<file path="src/rtl/mem_arb_pkg.sv">
// Shared types and constants for the two-requester memory port arbiter.
package mem_arb_pkg;

    typedef enum logic [1:0] {
        IDLE     = 2'd0,
        READ     = 2'd1,
        RD_DRAIN = 2'd2,
        WRITE    = 2'd3
    } arb_state_t;

    localparam int   BEAT_BYTES = 4;
    localparam logic RD         = 1'b0;
    localparam logic WR         = 1'b1;

endpackage

</file>
<file path="src/rtl/mem_arb_beat_ctr.sv">
// Beat counter with last-beat flag, plus the per-beat write wait counter.
module mem_arb_beat_ctr #(
    parameter int WR_TIMEOUT = 15
) (
    input  logic       clk,
    input  logic       clr,
    input  logic       start,
    input  logic       beat_adv,
    input  logic       wait_en,
    input  logic [3:0] len,
    output logic [3:0] beat_cnt,
    output logic       last_beat,
    output logic       timeout
);

    localparam int WAIT_W = $clog2(WR_TIMEOUT + 1);

    logic [WAIT_W-1:0] wait_cnt;

    // start wins so both counters sit at zero whenever the arbiter is idle
    always_ff @(posedge clk or negedge clr) begin
        if (!clr) begin
            beat_cnt <= '0;
            wait_cnt <= '0;
        end else if (start) begin
            beat_cnt <= '0;
            wait_cnt <= '0;
        end else if (beat_adv) begin
            beat_cnt <= beat_cnt + 4'd1;
            wait_cnt <= '0;
        end else if (wait_en && !timeout) begin
            wait_cnt <= wait_cnt + WAIT_W'(1);
        end
    end

    assign last_beat = (beat_cnt == len);
    assign timeout   = (wait_cnt == WAIT_W'(WR_TIMEOUT));

endmodule

</file>
<file path="src/rtl/mem_port_arbiter.sv">
// Round-robin arbiter granting a single memory port to a read or a write burst requester.
module mem_port_arbiter
    import mem_arb_pkg::*;
#(
    parameter int ADDR_WIDTH  = 32,
    parameter int DATA_WIDTH  = 32,
    parameter int RADDR_WIDTH = 7,
    parameter int WR_TIMEOUT  = 15
) (
    input  logic                   clk,
    input  logic                   clr,
    input  logic                   rd_req,
    input  logic [ADDR_WIDTH-1:0]  rd_addr,
    input  logic [3:0]             rd_len,
    output logic                   rd_grant,
    output logic                   rd_beat,
    output logic                   rd_done,
    input  logic                   wr_req,
    input  logic [ADDR_WIDTH-1:0]  wr_addr,
    input  logic [3:0]             wr_len,
    input  logic [DATA_WIDTH-1:0]  wr_data,
    output logic                   wr_grant,
    output logic                   wr_beat,
    output logic                   wr_done,
    output logic                   wr_err,
    output logic                   mem_cs,
    output logic                   mem_we,
    output logic [ADDR_WIDTH-1:0]  mem_waddr,
    output logic [RADDR_WIDTH-1:0] mem_raddr,
    output logic [DATA_WIDTH-1:0]  mem_wdata,
    input  logic [DATA_WIDTH-1:0]  mem_rdata,
    input  logic                   mem_wfinish
);

    arb_state_t            state;
    logic                  last_served;
    logic [ADDR_WIDTH-1:0] start_addr;
    logic [3:0]            burst_len;
    logic [3:0]            beat_cnt;
    logic                  last_beat;
    logic                  timeout;
    logic [ADDR_WIDTH-1:0] beat_addr;
    logic                  rd_pick;
    logic                  wr_pick;
    logic                  wr_fin;
    logic                  wr_abort;
    logic                  unused_rdata;

    // read data goes straight to the read requester; only its timing is tracked here
    assign unused_rdata = ^mem_rdata;

    always_comb begin
        rd_pick  = rd_req && (!wr_req || last_served == WR);
        wr_pick  = wr_req && !rd_pick;
        wr_fin   = (state == WRITE) && mem_wfinish;
        wr_abort = (state == WRITE) && !mem_wfinish && timeout;
    end

    assign beat_addr = start_addr + ADDR_WIDTH'(beat_cnt) * ADDR_WIDTH'(BEAT_BYTES);

    mem_arb_beat_ctr #(
        .WR_TIMEOUT (WR_TIMEOUT)
    ) u_beat_ctr (
        .clk       (clk),
        .clr       (clr),
        .start     (state == IDLE),
        .beat_adv  (((state == READ) || wr_fin) && !last_beat),
        .wait_en   (state == WRITE),
        .len       (burst_len),
        .beat_cnt  (beat_cnt),
        .last_beat (last_beat),
        .timeout   (timeout)
    );

    always_ff @(posedge clk or negedge clr) begin
        if (!clr) begin
            state       <= IDLE;
            last_served <= WR;
            start_addr  <= '0;
            burst_len   <= '0;
            rd_grant    <= 1'b0;
            wr_grant    <= 1'b0;
            mem_cs      <= 1'b0;
            mem_we      <= 1'b0;
        end else begin
            case (state)
                IDLE: begin
                    if (rd_pick) begin
                        state       <= READ;
                        start_addr  <= rd_addr;
                        burst_len   <= rd_len;
                        last_served <= RD;
                        rd_grant    <= 1'b1;
                        mem_cs      <= 1'b1;
                    end else if (wr_pick) begin
                        state       <= WRITE;
                        start_addr  <= wr_addr;
                        burst_len   <= wr_len;
                        last_served <= WR;
                        wr_grant    <= 1'b1;
                        mem_cs      <= 1'b1;
                        mem_we      <= 1'b1;
                    end
                end
                READ: begin
                    if (last_beat) begin
                        state  <= RD_DRAIN;
                        mem_cs <= 1'b0;
                    end
                end
                RD_DRAIN: begin
                    state    <= IDLE;
                    rd_grant <= 1'b0;
                end
                WRITE: begin
                    if ((wr_fin && last_beat) || wr_abort) begin
                        state    <= IDLE;
                        wr_grant <= 1'b0;
                        mem_cs   <= 1'b0;
                        mem_we   <= 1'b0;
                    end
                end
                default: state <= IDLE;
            endcase
        end
    end

    // rd_beat trails each presented address by one cycle; the last one lands in RD_DRAIN
    assign rd_beat   = ((state == READ) && (beat_cnt != 4'd0)) || (state == RD_DRAIN);
    assign rd_done   = (state == RD_DRAIN);
    assign wr_beat   = wr_fin;
    assign wr_done   = wr_fin && last_beat;
    assign wr_err    = wr_abort;
    assign mem_raddr = (state == READ)  ? beat_addr[RADDR_WIDTH-1:0] : '0;
    assign mem_waddr = (state == WRITE) ? beat_addr : '0;
    assign mem_wdata = (state == WRITE) ? wr_data : '0;

endmodule
</file>
<file path="config.mk">
export PLATFORM = asap7
export DESIGN_NAME = mem_port_arbiter
export DESIGN_NICKNAME = d
export VERILOG_FILES = /design/src/rtl/mem_arb_pkg.sv /design/src/rtl/mem_arb_beat_ctr.sv /design/src/rtl/mem_port_arbiter.sv
export SDC_FILE = /design/constraint.sdc
export NUM_CORES = 1
export LEC_CHECK = 0
export BUFFER_PORTS_ARGS = -buffer_cell BUFx2_ASAP7_75t_R
export CAP_MARGIN = 20
export CORE_UTILIZATION = 44
export CORNER = BC
export DETAILED_ROUTE_END_ITERATION = 7
export HOLD_SLACK_MARGIN = 8.0
export PLACE_DENSITY_LB_ADDON = 0.05
export SLEW_MARGIN = 15
export SYNTH_ARGS = -nofsm -noshare
export SYNTH_HDL_FRONTEND = slang
export SYNTH_SLANG_ARGS = --single-unit
</file>
<file path="constraint.sdc">
# times in ps, capacitances in fF
create_clock -name clk -period 240 [get_ports clk]
set_clock_uncertainty 20 [all_clocks]
set_input_delay 24 -clock clk [delete_from_list [all_inputs] [get_ports clk]]
set_output_delay 24 -clock clk [all_outputs]
set_load 10 [all_outputs]
</file>
==> results.toml, run 1 <==
[status]
outcome = "finished with violations"
violations = "setup timing"

[setup_path]
crit_type = "reg -> out"
r2r_cells = 9
cp_common_cell = "BUFx6f"
slowest_stage = "DFFASRHQNx1"
cp-end-kind = "output port"
r2r_start = "u_beat_ctr.beat_cnt[0]"
worstSetupStartpoint = "start_addr[2]"
regToRegEndpoint = "u_beat_ctr.beat_cnt[3]"
arrival_ps = 280
rrSetupSlack_ps = -9
worstPathMaxFanout = 7
required_ps = 196
setup.worst_path.end = "mem_waddr[12]"
crit_path_cell_trace = "NOR2x2, FAx1, OA22x2, AO221x2, BUFx6f, OR4x1, NAND2x1, AND3x4, BUFx6f"
slowest_delay_ps = 52
worstSetupStartpointType = "register"

[cells_and_area]
drive_gt1_share_pct = 66.0
num-fill-cells = 614
nets = 1069
num_antenna_cells = 0
area_growth_pct = 74.1

[placed_design]
place_hpwl_um = 1190
gp_congestion = 0.566
portBuffers = 188

[synthesis]
yosysMostFrequentCell = "INVx1"
ys_warn_count = 1
synth_top_area_share_pct = 32.5
synth_top_flop_cell = "DFFASRHQNx1"
syn_inst = 468
avgSynthCellArea_um2 = 0.125
seq_area_frac_synth_pct = 32.5
ys_async_sr_fraction_pct = 100
yosys-top-cells-area = "DFFASRHQNx1, OA211x2, AOI21x1"
ys_types = 33
syn_area_um2 = 58.4
yosysTopAreaCell = "DFFASRHQNx1"
ys_ff_latch = 50
ys_top_cells_by_count = "INVx1, DFFASRHQNx1, AND2x2, NAND2x1, OA211x2"

[die]
die_w_um = 13.5
core_area_um2 = 130
die_y_um = 13.5
start_util_pct = 45.0
dieArea_um2 = 183
ios = 221
row_count = 42

[power]
leakage_nw = 67.8
p_total_mw = 4.16
power_density_nw_per_um2 = 40900
ir_worst_vdd_v = 0.0129

[sta]
tns_ps = -2076
max_slew_margin_pct = 67.2
worstMarginPinSlew_ps = 105
hold_viol = 0
fin_ws_ps = -84.5
fin_crit_ps = 324
final-max-slew-violation-count = 0
grt_setup_unrepaired = "yes"
finalSetupViolations = 54
fin_crit_sh_pct = 135
fmax_mhz = 3080

[detailed_routing]
m4_length_um = 220
wl_m2_um = 619
num_vias = 6206
ant_nets = 0
drt_iter0_markers = 87
drc = 0
wl_m3_um = 860
first_pass_iters = 4
wire_per_inst_um = 1.74
wl_um = 1750
vias_per_cell = 6.14

[global_route]
grt.total_usage_pct = 11.5
grt_pass1_vias = 5946
grt_overflow = 0
grt_max_degree = 40
grt_pass1_wl_um = 2750

[job]
max_cap_violations = 0

[clocking]
root_buffer = "BUFx4"
htree_num_levels = 2
clk_pin_slew_ps = 20
clk_path_buf_depth = 2
clk_latency_ps = 44
cts_tree = "built"
cts.sinks = 50
cts_made_buffers = 5

[min_path]
hold_class = "in -> reg"
worst min-delay path by stage:
stage / from / slack, ps / cells past startpoint / to
after detailed placement: clr / 10 / 1 / burst_len[2]
after floorplan: clr / -22 / 0 / last_served
after global placement: clr / 10 / 1 / burst_len[2]
final: mem_wfinish / 8 / 4 / mem_we
after global routing: wr_addr[24] / 10 / 6 / start_addr[24]
after CTS: wr_addr[6] / -0.5 / 5 / start_addr[6]
cells in the final DEF, fill, tap and decap left out, types with 13 or more instances in the layout:
| master | Yosys | layout |
|---|---|---|
| AND2x2 | 49 | 39 |
| AOI21x1 | 38 | 38 |
| BUFx2 | 30 | 283 |
| BUFx3 | 3 | 102 |
| BUFx6f | 1 | 38 |
| DFFASRHQNx1 | 50 | 50 |
| INVx1 | 54 | 50 |
| NAND2x1 | 48 | 46 |
| NOR2x1 | 16 | 14 |
| OA211x2 | 39 | 39 |
| OR3x1 | 22 | 19 |
| TIEHIx1 | 1 | 50 |
| XOR2x2 | 13 | 13 |
final cells by class:
| cell class | instances | area (um2) | area share [%] |
|---|---|---|---|
| clock buffers | 6 | 0.685 | 0.675 |
| well taps | 84 | 2.45 | 2.41 |
| flip-flops and latches | 50 | 19.0 | 18.7 |
| multi-input cells | 330 | 36.6 | 36.0 |
| repair buffers | 436 | 38.3 | 37.7 |
| tie cells | 50 | 2.19 | 2.15 |
| inverters | 54 | 2.42 | 2.38 |
per-stage QoR:
stage	utilization (%)	hold WS (ps)	setup slack [ps]	area [um2]	std cells
6_report	78.3	8.37	-84.5	102	1010
4_1_cts	76.7	-0.549	-84.7	99.6	996
3_3_place_gp	62.2	9.85	-47.3	80.8	809
5_1_grt	78.3	9.51	-93.0	102	1010
3_5_place_dp	62.2	10.1	-49.6	80.8	809
2_1_floorplan	-	-21.8	-33.7	62.3	517
worst max-delay path, delay by kind of cell (launching register included):
family | cells | cell delay (ps)
and+or+nand+nor | 4 | 72
AOI/OAI and AO/OA | 2 | 55
DFF | 1 | 52
buffers and inverters | 2 | 34
adders and majority gates | 1 | 20
routing by layer:
layer / track usage, % / vias up / share of wire (%)
M1: - / 2429 / -
M2: 25.4 / 3307 / 35
M3: 24.0 / 399 / 49
M4: 4.22 / 71 / 13
M5: 2.40 / 0 / 3.1
M6: 0 / 0 / 0
M7: 0 / - / 0
state kept, by name, summed over array words and instances, names as in the netlist:
signal,cells
mem_we,1
burst_len,4
u_beat_ctr.wait_cnt,4
last_served,1
start_addr,32
rd_grant,1
u_beat_ctr.beat_cnt,4
mem_cs,1
state,2
report_power, final:
| group | switching [mW] | internal (mW) |
|---|---|---|
| Clock | 0.0955 | 0.0692 |
| Sequential | 0.120 | 0.527 |
| Combinational | 1.74 | 1.60 |
logic make-up after synthesis:
kind of cell	share of synthesized area [%]
and+or+nand+nor	29.5
other	0.0749
AOI/OAI and AO/OA	22.3
xor gates and xnor gates	6.60
DFF	32.5
adders and majority gates	0.575
buffers and inverters	8.49
what timing repair did:
action                                  CTS  global route
endpoints found under the setup margin   68            93
hold buffers                            167             1
pin swaps                                43            26
gates cloned                              0             2
endpoints found under the hold margin    92             1
gates resized for setup                 165            22
setup buffers                            15            14
(Power assumes the default switching activity.)
==> run 2: changes to the inputs <==
==> constraint.sdc (replaced) <==
# times in ps, capacitances in fF
create_clock -name clk -period 286 [get_ports clk]
set_clock_uncertainty 20 [all_clocks]
set_input_delay 28.6 -clock clk [delete_from_list [all_inputs] [get_ports clk]]
set_output_delay 28.6 -clock clk [all_outputs]
set_load 10 [all_outputs]
==> run 2 against run 1 <==
The flow still finishes with violations (setup timing); register-to-register slack better by 58 ps; sequential power is 15% lower; core utilization down 6.1 points; sequential share of layout area increased by 1.6 points; total power shrank 22%; die area unchanged; cell count down 4.4%; flip-flop and latch count is the same; critical endpoint is now mem_waddr[24]; largest cell class is now multi-input gates.
==> results.toml, run 2 (synthesis gave the netlist of run 1 again) <==
[power]
power_density_nw_per_um2 = 34800
leakage_nw = 59.3
ir_worst_vdd_v = 0.0109
p_total_mw = 3.26

[job]
max_cap_violations = 0

[sta]
fin_crit_ps = 332
max_slew_margin_pct = 64.2
worst_hold_slack_ps = 10.4
worstMarginPinSlew_ps = 114
grt_setup_unrepaired = "yes"
fmax_mhz = 3010
finalSetupViolations = 25
hold_viol = 0
final-max-slew-violation-count = 0
fin_ws_ps = -46.5
fin_crit_sh_pct = 116

[cells_and_area]
area_growth_pct = 60.6
nets = 1023
mostFrequentLayoutCell = "BUFx2"
largest_register = "start_addr"
num_antenna_cells = 0
largest_register_ffs = 32
utilization_pct = 72.2
drive_gt1_share_pct = 62.1
layout_common_cells = "BUFx2, INVx1, DFFASRHQNx1, TIEHIx1, NAND2x1"

[global_route]
grt.total_usage_pct = 10.8
grt_pass1_wl_um = 2570
grt_pass1_vias = 5611
grt_max_degree = 57
grt_overflow = 0

[detailed_routing]
drt_iter0_markers = 98
first_pass_iters = 4
vias_per_cell = 6.02
wl_um = 1600
ant_nets = 0
wire_per_inst_um = 1.66
num_vias = 5814
drc = 0

[setup_path]
slowest_delay_ps = 47
arrival_ps = 284
crit_type = "reg -> out"
worstSetupStartpointType = "register"
cp_common_cell = "BUFx6f"
path_buf_inv = 2
crit_path_cell_trace = "NOR2x1, FAx1, OA22x2, AO221x2, OR3x1, BUFx6f, OAI21x1, AND3x1, BUFx6f"
required_ps = 237
rrSetupSlack_ps = 49
critical-path-top-delay-family = "simple AND/OR/NAND/NOR gates"
worstPathMaxFanout = 8
slowest_stage = "DFFASRHQNx1"
cp-end-kind = "output port"

[min_path]
hold_class = "in -> reg"

[die]
ios = 221
core_area_um2 = 130
row_count = 42
die_y_um = 13.5
dieArea_um2 = 183
start_util_pct = 45.0
die_w_um = 13.5

[status]
outcome = "finished with violations"
violations = "setup timing"

[clocking]
root_buffer = "BUFx4"
clk_path_buf_depth = 2
cts_tree = "built"
cts.sinks = 50
clk_pin_slew_ps = 21
htree_num_levels = 2
clk_latency_ps = 44
cts_made_buffers = 5

[placed_design]
portBuffers = 188
gp_congestion = 0.558
place_hpwl_um = 1150
-- run 2: changes by cell type in the layout (fill, tap and decap cells not counted), moves of 7 or more --
cell     delta
BUFx6f      -7
BUFx2      +30
AND3x4      -8
AND2x4      -8
BUFx12f     -9
BUFx3      -58
AND2x2      +8
AND3x1      +8
-- run 2: repair_timing --
item	in CTS	in global routing
pin swaps	25	5
hold buffers	154	0
endpoints found under the setup margin	28	29
hold endpoints to repair	69	0
setup buffers	4	2
resized for setup	85	9
cloned	1	0
-- run 2: path summary, 6_finish.rpt --
kind	start	endpoint	depth (start not counted)
worst max register to register	state[1]	start_addr[31]	6
worst min-delay path	mem_wfinish	state[0]	4
max in group asynchronous	clr	start_addr[18]	6
worst min register to register	u_beat_ctr.wait_cnt[3]	u_beat_ctr.wait_cnt[3]	1
min in group asynchronous	clr	last_served	6
worst max-delay path	u_beat_ctr.beat_cnt[0]	mem_waddr[24]	9
-- run 2: worst register-to-register path: cells and delay by family, from the launching register on --
| kind | cells | stage delay, ps |
|---|---|---|
| buffers and inverters | 2 | 32 |
| AOI/OAI and AO/OA | 3 | 99 |
| DFF | 1 | 52 |
| and+or+nand+nor | 1 | 23 |
-- run 2: routing by layer --
| layer | track usage, % | part of all wire, % | routed length (um) |
|---|---|---|---|
| M6 | 0 | 0 | 0 |
| M4 | 4.28 | 12 | 186 |
| M7 | 0 | 0 | 0 |
| M3 | 22.3 | 48 | 775 |
| M2 | 22.9 | 36 | 572 |
| M5 | 3.19 | 4.3 | 69 |
-- run 2: cell type report --
cell class / count / area, um2
Fill cell: 723 / 36.1
Tie cell: 50 / 2.19
Sequential cell: 50 / 19.0
Tap cell: 84 / 2.45
Inverter: 54 / 2.36
Multi-Input combinational cell: 330 / 35.0
Timing Repair Buffer: 390 / 31.7
Clock buffer: 8 / 1.04
-- run 2: power breakdown --
part,internal (mW),switching [mW]
registers,0.443,0.104
clock network,0.0891,0.0840
logic,1.15,1.39
total,1.68,1.58
-- run 2: metrics by stage --
stage	setup TNS (ps)	instances	setup WS, ps	area, um2
after CTS	-772	965	-46.1	93.2
after global placement	-30.6	798	-10.5	78.4
final	-773	966	-46.5	93.7
after detailed placement	-40.9	798	-12.3	78.4
after floorplan	0	517	1.47	60.9
after global routing	-1018	966	-56.3	93.7
==> run 3: changes to the inputs <==
--- a/config.mk
+++ b/config.mk
@@ -5,9 +5,10 @@
 export SDC_FILE = /design/constraint.sdc
 export NUM_CORES = 1
 export LEC_CHECK = 0
+export ABC_AREA = 1
 export BUFFER_PORTS_ARGS = -buffer_cell BUFx2_ASAP7_75t_R
 export CAP_MARGIN = 20
-export CORE_UTILIZATION = 44
+export CORE_UTILIZATION = 45
 export CORNER = BC
 export DETAILED_ROUTE_END_ITERATION = 7
 export HOLD_SLACK_MARGIN = 8.0
==> run 3 against run 2 <==
Die area rose by 3.6%; fmax rose by 5.8%; the flow still finishes with violations (setup timing); critical path depth rose by 1; register-to-register slack got worse by 27 ps; cell count rose by 6.3%; design area rose by 3.8%.
==> results.toml, run 3 <==
[status]
outcome = "finished with violations"
violations = "setup timing"

[sta]
hold_viol = 0
fin_crit_sh_pct = 110
fin_crit_ps = 314
tns_ps = -443
worstMarginPinSlew_ps = 104
final-max-slew-violation-count = 0
fmax_mhz = 3180
grt_setup_unrepaired = "yes"
finalSetupViolations = 23
fin_ws_ps = -28.3
max_slew_margin_pct = 67.4

[synthesis]
synth_top_flop_cell = "DFFASRHQNx1"
yosysMostFrequentCell = "AO21x1"
ys_async_sr_fraction_pct = 100
yosysTopAreaCell = "DFFASRHQNx1"
yosys-top-cells-area = "DFFASRHQNx1, AO21x1, NOR2x1"
synth_top_area_share_pct = 30.5
ys_types = 34
syn_area_um2 = 62.2
avgSynthCellArea_um2 = 0.118
syn_inst = 527
ys_top_cells_by_count = "AO21x1, INVx1, NOR2x1, AND2x2, DFFASRHQNx1"
ys_ff_latch = 50
ys_warn_count = 1
seq_area_frac_synth_pct = 30.5

[detailed_routing]
wl_m2_um = 668
vias_per_cell = 6.08
drc = 0
wl_um = 1750
drt_iter0_markers = 106
num_vias = 6241
ant_nets = 0
wl_m3_um = 808
first_pass_iters = 4
m4_length_um = 215
wire_per_inst_um = 1.71

[die]
core_area_um2 = 136
start_util_pct = 45.7
die_y_um = 13.8
dieArea_um2 = 189
ios = 221
row_count = 43
die_w_um = 13.8

[setup_path]
worstPathMaxFanout = 7
crit_path_cell_trace = "NOR2x1, FAx1, INVx1, NAND2x1, AOI21x1, NAND2x2, NOR2x2, XOR2x1, NOR2x2, BUFx6f"
arrival_ps = 266
cp-end-kind = "output port"
cp_common_cell = "NOR2x2"
required_ps = 237
critical-path-top-delay-family = "simple AND/OR/NAND/NOR gates"
slowest_stage = "DFFASRHQNx1"
crit_type = "reg -> out"
worstSetupStartpointType = "register"
path_buf_inv = 2
slowest_delay_ps = 47

[cells_and_area]
seq_area_um2 = 19.0
multi_input_area_um2 = 37.7
layout_common_cells = "BUFx2, AO21x1, INVx1, NOR2x1"
num_antenna_cells = 0
num-fill-cells = 748
drive_gt1_share_pct = 55.0
mostFrequentLayoutCell = "BUFx2"
largest_register_ffs = 32
nets = 1082
utilization_pct = 71.5
final_area_um2 = 97.2
area_growth_pct = 56.3
largest_register = "start_addr"

[global_route]
grt_pass1_wl_um = 2850
grt.total_usage_pct = 11.5
grt_pass1_vias = 6182
grt_overflow = 0
grt_max_degree = 49

[power]
leakage_nw = 59.2
power_density_nw_per_um2 = 30700
p_total_mw = 2.99
ir_worst_vdd_v = 0.0119

[clocking]
cts_made_buffers = 5
cts_tree = "built"
cts.sinks = 50
clk_pin_slew_ps = 24
root_buffer = "BUFx4"
htree_num_levels = 2
clk_path_buf_depth = 2
clk_latency_ps = 47

[placed_design]
place_hpwl_um = 1240
dpl_worst_slack_ps = 7.04
gp_congestion = 0.589
placed_area_um2 = 79.8
portBuffers = 188

[min_path]
hold_class = "in -> reg"

[job]
max_cap_violations = 0
-- run 3: cell type report --
type                            instances  share of cell area, %
Tap cell                               86                   2.58
Clock buffer                            5                  0.525
Inverter                               75                   3.48
Sequential cell                        50                   19.5
Tie cell                               50                   2.25
Clock inverter                          3                  0.570
Multi-Input combinational cell        373                   38.8
Timing Repair Buffer                  385                   32.3
-- run 3: layer usage --
| layer | vias to the layer above | share of wire [%] | GRT usage [%] |
|---|---|---|---|
| M1 | 2463 | - | - |
| M2 | 3274 | 38 | 26.3 |
| M3 | 430 | 46 | 22.8 |
| M4 | 74 | 12 | 4.08 |
| M5 | 0 | 3.5 | 3.03 |
| M6 | 0 | 0 | 0 |
| M7 | - | 0 | 0 |
-- run 3: stage by stage --
step           hold WS [ps]  std cells
2_1_floorplan         -17.2        576
3_3_place_gp           18.0        839
3_5_place_dp           19.0        839
4_1_cts                8.09       1022
5_1_grt                8.93       1027
6_report               9.64       1027
-- run 3: tightest hold or removal path: stages --
cell and delay, ps:
BUFx2 11, AO21x1 14, AO21x1 13, BUFx2 13, OA21x2 11
-- run 3: kinds of logic after synthesis --
| family | after synthesis | synth area share [%] |
|---|---|---|
| compound gates | 166 | 26.4 |
| simple gates | 193 | 30.0 |
| flops | 50 | 30.5 |
| fa+ha+maj | 1 | 0.328 |
| other cells | 1 | 0.0703 |
| buf+inv | 103 | 9.30 |
| xor+xnor | 13 | 3.40 |
-- run 3: where the power goes --
part / total [mW] / internal [mW] / leakage (nW) / switching (mW)
combinational: 2.28 / 1.02 / 52.6 / 1.26
sequential: 0.553 / 0.438 / 5.91 / 0.115
clock: 0.158 / 0.0530 / 0.659 / 0.105
-- run 3: path summary, 6_finish.rpt --
path / from / end / slack [ps] / cells past startpoint
worst max-delay path: u_beat_ctr.beat_cnt[0] / mem_waddr[28] / -28 / 10
worst min register to register: mem_cs / mem_cs / 19 / 1
worst min-delay path: wr_addr[3] / start_addr[3] / 10 / 5
worst max register to register: state[1] / start_addr[24] / 22 / 11
max in group asynchronous: clr / mem_cs / 183 / 6
min in group asynchronous: clr / last_served / 19 / 6
-- run 3: repair_timing --
| item | in CTS | in global routing |
|---|---|---|
| setup buffers | 17 | 7 |
| resized for setup | 77 | 25 |
| gates cloned | 0 | 0 |
| setup endpoints to repair | 28 | 29 |
| hold buffers | 158 | 0 |
| hold endpoints to repair | 68 | 0 |
| pin swaps | 20 | 16 |
